==> src/rtl/pipe_stage_skid.sv <==
// pipe_stage_skid: valid/ready pipeline stage with a one-entry skid buffer, flush and saturating stall counter
module pipe_stage_skid #(
   parameter int OPCODE_W = 3,
   parameter int ADDR_W   = 5,
   parameter int CTRL_W   = 4,
   parameter int CNT_W    = 8
) (
   input  logic                clk,
   input  logic                rst,
   input  logic                in_valid,
   output logic                in_ready,
   input  logic [OPCODE_W-1:0] in_opcode,
   input  logic [ADDR_W-1:0]   in_addr,
   input  logic [CTRL_W-1:0]   in_ctrl,
   output logic                out_valid,
   input  logic                out_ready,
   output logic [OPCODE_W-1:0] out_opcode,
   output logic [ADDR_W-1:0]   out_addr,
   output logic [CTRL_W-1:0]   out_ctrl,
   input  logic                flush,
   input  logic                clr_cnt,
   output logic [CNT_W-1:0]    stall_cnt
);
   localparam int DW = OPCODE_W + ADDR_W + CTRL_W;
   logic             m_valid_q, m_valid_d, s_valid_q, s_valid_d;
   logic [DW-1:0]    m_data_q, m_data_d, s_data_q, s_data_d, in_data;
   logic [CNT_W-1:0] cnt_q, cnt_d;
   logic             accept, pop;
   assign in_data    = {in_ctrl, in_addr, in_opcode};
   assign in_ready   = ~s_valid_q;
   assign accept     = in_valid & in_ready;
   assign pop        = m_valid_q & out_ready;
   assign out_valid  = m_valid_q;
   assign out_opcode = m_data_q[OPCODE_W-1:0];
   assign out_addr   = m_data_q[OPCODE_W +: ADDR_W];
   // bubbles must never leak a stale write enable downstream
   assign out_ctrl   = m_valid_q ? m_data_q[DW-1 -: CTRL_W] : '0;
   assign stall_cnt  = cnt_q;
   always_comb begin
      m_valid_d = m_valid_q;
      s_valid_d = s_valid_q;
      m_data_d  = m_data_q;
      s_data_d  = s_data_q;
      if (flush) begin
         m_valid_d = 1'b0;
         s_valid_d = 1'b0;
      end else if (s_valid_q) begin
         if (pop) begin
            m_data_d  = s_data_q;
            s_valid_d = 1'b0;
         end
      end else if (accept) begin
         if (!m_valid_q || pop) begin
            m_data_d  = in_data;
            m_valid_d = 1'b1;
         end else begin
            s_data_d  = in_data;
            s_valid_d = 1'b1;
         end
      end else if (pop) begin
         m_valid_d = 1'b0;
      end
      cnt_d = clr_cnt ? '0 : (m_valid_q && !out_ready && !(&cnt_q)) ? cnt_q + 1'b1 : cnt_q;
   end
   always_ff @(posedge clk or posedge rst) begin
      if (rst) begin
         m_valid_q <= 1'b0;
         s_valid_q <= 1'b0;
         m_data_q  <= '0;
         s_data_q  <= '0;
         cnt_q     <= '0;
      end else begin
         m_valid_q <= m_valid_d;
         s_valid_q <= s_valid_d;
         m_data_q  <= m_data_d;
         s_data_q  <= s_data_d;
         cnt_q     <= cnt_d;
      end
   end
endmodule

==> config.mk <==
export PLATFORM = ihp-sg13g2
export DESIGN_NAME = pipe_stage_skid
export DESIGN_NICKNAME = d
export VERILOG_FILES = /design/src/rtl/pipe_stage_skid.sv
export SDC_FILE = /design/constraint.sdc
export NUM_CORES = 1
export LEC_CHECK = 0
export BUFFER_PORTS_ARGS = -buffer_cell sg13g2_buf_1
export CAP_MARGIN = 40
export CORE_ASPECT_RATIO = 0.9
export CORE_UTILIZATION = 48
export CTS_CLUSTER_SIZE = 7
export DETAILED_ROUTE_END_ITERATION = 8
export GPL_TIMING_DRIVEN = 0
export PLACE_DENSITY = 0.8
export RECOVER_POWER = 50
export SYNTH_ARGS = -nofsm -noshare
export SYNTH_HDL_FRONTEND = slang
export SYNTH_SLANG_ARGS = --single-unit
==> constraint.sdc <==
create_clock -name clk -period 1.2 [get_ports clk]
set_clock_uncertainty 0.2 [all_clocks]
set_input_delay 0.24 -clock clk [delete_from_list [all_inputs] [get_ports clk]]
set_output_delay 0.24 -clock clk [all_outputs]
set_load 0.03 [all_outputs]
==> results of run 1 <==
logic make-up (layout without fill, tap and decap cells):
logic type      count (synthesis)  after routing  synth area share
buf+inv                        17             92            0.0413
compound gates                 12             12            0.0400
flops                          34             34             0.566
xor+xnor                        1              1           0.00493
simple gates                   34             34             0.120
mux                            37             37             0.228
state kept, by name (all words and copies together), names as in the netlist:
signal	count
stall_cnt	8
out_valid	1
m_data_q	12
s_valid_q	1
s_data_q	12
cell type report:
type / count / area share
Buffer: 11 / 0.0242
Clock buffer: 9 / 0.0355
Clock inverter: 6 / 0.00888
Inverter: 6 / 0.0104
Multi-Input combinational cell: 84 / 0.317
Sequential cell: 34 / 0.454
Timing Repair Buffer: 60 / 0.150
final timing paths:
path / endpoint / slack (ns) / cells after the start
max: out_ctrl[3] / 0.02 / 3
min: s_data_q[2] / 0.02 / 2
max reg2reg: m_data_q[0] / 0.02 / 6
min reg2reg: m_data_q[2] / 0.12 / 1
max in group asynchronous: m_data_q[7] / 0.03 / 5
min in group asynchronous: s_data_q[9] / 0.22 / 3
Yosys cell counts (2+ instances only):
cell      number
dfrbpq_1      34
and4_1         3
nand2_1        6
inv_1          6
nand3_1        2
buf_1          9
nand2b_2       2
mux2_1        37
nor3_1         2
nor3_2         2
and2_1         5
nand3b_1       2
o21ai_1        3
a21oi_1        7
nor2b_1        6
nor2_1         3
per-layer routing:
metal | vias up | global-route usage | routed length [µm] | share of wire
Metal1 | 642 | - | - | -
Metal2 | 607 | 0.177 | 3080 | 0.57
Metal3 | 25 | 0.0776 | 2170 | 0.40
Metal4 | 0 | 0 | 144 | 0.027
Metal5 | - | 0 | 0 | 0
report_power, final:
group | internal [W] | switching, W | total, W
logic | 0.000229 | 0.000201 | 0.000430
registers | 0.00181 | 0.0000741 | 0.00188
clock network | 0.000289 | 0.000269 | 0.000558
cells in the final DEF (no fill, tap or decap), drive strengths merged:
| cell type | synthesis | routed |
|---|---|---|
| buf | 11 | 79 |
| nor3 | 4 | 4 |
| a21o | 1 | 1 |
| and4 | 3 | 3 |
| a221oi | 1 | 1 |
| dlygate4sd3 | 0 | 1 |
| o21ai | 3 | 3 |
| nand2 | 6 | 6 |
| nand2b | 2 | 2 |
| nand3 | 2 | 2 |
| xnor2 | 1 | 1 |
| nor2b | 6 | 6 |
| nor2 | 3 | 3 |
| inv | 6 | 12 |
| dfrbpq | 34 | 34 |
| and2 | 5 | 5 |
| a21oi | 7 | 7 |
| nand3b | 2 | 2 |
| mux2 | 37 | 37 |
| nor4 | 1 | 1 |
worst reg2reg max path: cells and delay by family, from the launching register on:
kind            cells  stage delay, ns
simple gates        2            0.27
flops               1            0.20
compound gates      1            0.05
mux                 1            0.13
buf+inv             2            0.20
timing repair:
action | in CTS | in global routing
setup buffers | 8 | 4
gates resized for setup | 14 | 14
pin swaps | 4 | 5
endpoints found under the hold margin | 2 | 0
hold buffers | 1 | 0
setup endpoints to repair | 35 | 44
metrics by stage:
step | TNS (ns) | std cells | util
after floorplan | 0 | 135 | -
after global placement | -2.84 | 174 | 0.548
after detailed placement | -10.09 | 183 | 0.560
after CTS | 0 | 207 | 0.613
after global routing | -1.06 | 210 | 0.624
final | 0 | 210 | 0.624
==> impl_metrics.py, run 1 <==
metrics = {
    "floorplan": {
        "die_h_um": 109,
        "start_util": 0.500,
        "taps": 0,
        "rows": 19,
        "fp.dieW_um": 118,
        "die_area_um2": 12800,
        "io-pin-count": 40,
        "core_area_um2": 5890,
    },
    "final_layout": {
        "multi_input_area_um2": 1160,
        "drive_above_1_share": 0.167,
        "stdcell_area_um2": 3680,
        "antenna_cells_inserted": 0,
        "syn2layout_area_growth_pct": 24.8,
        "finalNetCount": 224,
        "final.fill_count": 294,
        "area.sequential_um2": 1670,
    },
    "worst_setup_path": {
        "cp_data_required_time_ns": 0.76,
        "path_buf_inv": 2,
        "cpLargestDelayFamily": "flip-flops",
        "worstPathArrival_ns": 0.74,
        "crit_slowest_cell": "dfrbpq_2",
        "worstPathCellList": "buf_1 -> and2_1 -> buf_8",
        "worstReg2RegStart": "s_valid_q",
        "cp_max_fo": 8,
        "critPathCaptureType": "primary output",
        "crit_path_start_kind": "flip-flop",
        "startpoint": "out_valid",
        "critPathMaxStageDelay_ns": 0.23,
        "critPathKind": "reg2out",
    },
    "yosys": {
        "synth_cell_types": 22,
        "synthCells": 135,
        "yosys.area.top_type": "dfrbpq_1",
        "yosys_warnings": 1,
        "seq_area_frac_synth": 0.566,
        "postSynthAreaPerCell_um2": 21.8,
        "ys_seq_elements": 34,
        "syn-cell-area_um2": 2940,
        "synth_ff_type": "dfrbpq_1",
        "syn_nets": 153,
        "synth_top_area_frac": 0.566,
        "synth_area_leaders": "dfrbpq_1 (57%), mux2_1 (23%), buf_1 (2.2%)",
    },
    "drt": {
        "totalWireLength_mm": 5.40,
        "routed_via_density": 6.07,
        "drc": 0,
        "detail_route.first_pass.iterations": 4,
        "num_vias": 1274,
        "ant_nets": 0,
        "drt-initial-drc-count": 72,
        "wl_per_cell_um": 25.7,
    },
    "global_routing": {
        "antenna_found_initial": 0,
        "grt_pass1_vias": 1246,
        "grt_pass1_wl_mm": 8.58,
        "grt_overflow": 0,
        "gr-usage-all-layers": 0.0604,
        "grt_max_degree": 9,
    },
    "place": {
        "post_dp_cell_area_um2": 3300,
        "port_buffers": 39,
        "preCtsSetupSlack_ns": -0.385,
        "gp_congestion": 0.454,
        "dp_hpwl_mm": 4.20,
    },
    "timing": {
        "holdWs_ns": 0.0241,
        "drv_slew": 0,
        "max-slew-margin-rel": 0.901,
        "max_slew.worst_pin.slew_ns": 0.248,
        "final_hold_viol_count": 0,
        "fin_crit_sh": 0.986,
        "fmax_ghz": 0.845,
        "grt_setup_unrepaired": "true",
        "drv_fanout": 0,
        "fin_crit_ns": 1.18,
        "setup_viol": 0,
        "setup_ws_ns": 0.0172,
    },
    "clock_network": {
        "cts_buffer_depth": 2,
        "clock-sinks": 34,
        "cts_root_buffer": "buf_4",
        "htree_levels": 3,
        "cts_tree": "done",
        "clk_pin_slew_ns": 0.04,
        "numCtsBuffers": 9,
        "clk_latency_ns": 0.22,
    },
    "worst_hold_path": {
        "hold_path.class": "in2reg",
        "hold_start": "in_opcode[2]",
    },
    "power_and_ir_drop": {
        "fin_total_pwr_w": 0.00287,
        "power.leakage_nw": 162,
        "ir_worst_vdd_uv": 11600,
        "p_per_area_nw_per_um2": 781,
    },
    "outcome": {
        "status": "complete, no violations",
    },
    "job": {
        "maxCapViolations": 0,
    },
}
Note: power is estimated with default switching activity, not from simulation.
==> run 2: changes to the inputs <==
PLACE_DENSITY = default   (was 0.8)
PLACE_DENSITY_LB_ADDON = 0.12   (was default)
==> impl_metrics.py, run 2 (synthesis results as in run 1) <==
metrics = {
    "clock_network": {
        "clk_pin_slew_ns": 0.04,
        "clock-sinks": 34,
        "numCtsBuffers": 9,
        "clk_latency_ns": 0.23,
        "cts_tree": "done",
        "cts_root_buffer": "buf_4",
        "htree_levels": 3,
        "cts_buffer_depth": 2,
    },
    "worst_setup_path": {
        "critPathCaptureType": "flip-flop",
        "r2r_slack_ns": 0.007,
        "cp_data_required_time_ns": 1.11,
        "crit_slowest_cell": "dfrbpq_2",
        "critPathKind": "reg2reg",
        "cp_max_fo": 8,
        "crit_path_start_kind": "flip-flop",
        "worstPathCellList": "buf_8 -> inv_4 -> o21ai_1 -> nand3b_1 -> buf_4 -> buf_16 -> mux2_1",
        "worstPathArrival_ns": 1.10,
        "cpLargestDelayFamily": "buffers and inverters",
        "critPathMaxStageDelay_ns": 0.20,
        "path_buf_inv": 4,
    },
    "power_and_ir_drop": {
        "ir_worst_vdd_uv": 4970,
        "p_per_area_nw_per_um2": 762,
        "fin_total_pwr_w": 0.00290,
        "power.leakage_nw": 156,
    },
    "drt": {
        "num_vias": 1220,
        "ant_nets": 0,
        "detail_route.first_pass.iterations": 3,
        "drc": 0,
        "wl_per_cell_um": 25.4,
        "routed_via_density": 5.65,
        "drt-initial-drc-count": 78,
        "totalWireLength_mm": 5.48,
    },
    "final_layout": {
        "layout_commonest_cell": "buf_1",
        "syn2layout_area_growth_pct": 29.1,
        "multi_input_area_um2": 1180,
        "finalNetCount": 230,
        "drive_above_1_share": 0.176,
        "area.sequential_um2": 1670,
        "antenna_cells_inserted": 0,
        "final.fill_count": 293,
        "final_core_util": 0.645,
        "mostFrequentLayoutCells": "buf_1 (59), mux2_1 (37), dfrbpq_1 (32)",
        "stdcell_area_um2": 3800,
    },
    "timing": {
        "holdWs_ns": 0.0147,
        "final_hold_viol_count": 0,
        "fin_crit_sh": 0.994,
        "max_slew.worst_pin.slew_ns": 0.233,
        "fmax_ghz": 0.838,
        "drv_fanout": 0,
        "setup_viol": 0,
        "max-slew-margin-rel": 0.907,
        "grt_setup_unrepaired": "true",
        "fin_crit_ns": 1.19,
        "drv_slew": 0,
    },
    "place": {
        "post_dp_cell_area_um2": 3300,
        "port_buffers": 39,
        "gp_congestion": 0.480,
        "dp_hpwl_mm": 4.04,
    },
    "outcome": {
        "status": "complete, no violations",
    },
    "floorplan": {
        "start_util": 0.500,
        "die_area_um2": 12800,
        "fp.dieW_um": 118,
        "io-pin-count": 40,
        "core_area_um2": 5890,
        "taps": 0,
        "die_h_um": 109,
        "rows": 19,
    },
    "global_routing": {
        "antenna_found_initial": 0,
        "grt_pass1_wl_mm": 8.48,
        "grt_pass1_vias": 1293,
        "grt_max_degree": 9,
        "gr-usage-all-layers": 0.0619,
        "grt_overflow": 0,
    },
    "worst_hold_path": {
        "hold_path.class": "in2reg",
    },
    "job": {
        "maxCapViolations": 0,
    },
}
[run 2: cell types whose count changed in the layout (fill, tap and decap cells not counted), sizes merged]
cell and delta:
buf +4, dlygate4sd3 +2
[run 2: metrics by stage]
step,TNS [ns],setup WS (ns),instances
6_report,0,0.00728,216
5_1_grt,-0.603,-0.0535,216
4_1_cts,-0.00497,-0.00326,206
3_5_place_dp,-8.83,-0.442,183
3_3_place_gp,-3.10,-0.203,174
2_1_floorplan,0,0.0220,135
[run 2: final timing paths]
check                                to          from  cells after the start
hold reg to reg            stall_cnt[3]  stall_cnt[3]                      2
hold / removal              s_data_q[5]    in_addr[2]                      2
min in group asynchronous   s_data_q[2]           rst                      3
setup reg to reg            m_data_q[0]     out_valid                      7
max in group asynchronous   s_data_q[3]           rst                      5
setup / recovery            m_data_q[0]     out_valid                      7
[run 2: per-layer routing]
layer   wire (µm)  up-vias  GRT usage
Metal5          0        -          0
Metal4         76        0          0
Metal3       2360       12     0.0953
Metal2       3040      554      0.160
Metal1          -      654          -
[run 2: layout make-up]
cell class / count / area share
sequential: 34 / 0.439
multi-input combinational: 84 / 0.310
timing repair buffer: 66 / 0.170
clock buffer: 9 / 0.0344
buffer: 11 / 0.0272
inverter: 6 / 0.0110
clock inverter: 6 / 0.00859
[run 2: power by group]
part | internal (W) | total [W] | switching, W
Combinational | 0.000236 | 0.000441 | 0.000206
Sequential | 0.00181 | 0.00188 | 0.0000755
Clock | 0.000289 | 0.000569 | 0.000280
[run 2: timing repair]
action | in CTS | in global routing
resized for setup | 12 | 20
setup endpoints to repair | 33 | 36
cloned | 0 | 0
endpoints found under the hold margin | 2 | 2
pin swaps | 4 | 6
setup buffers | 8 | 9
hold buffers | 1 | 2
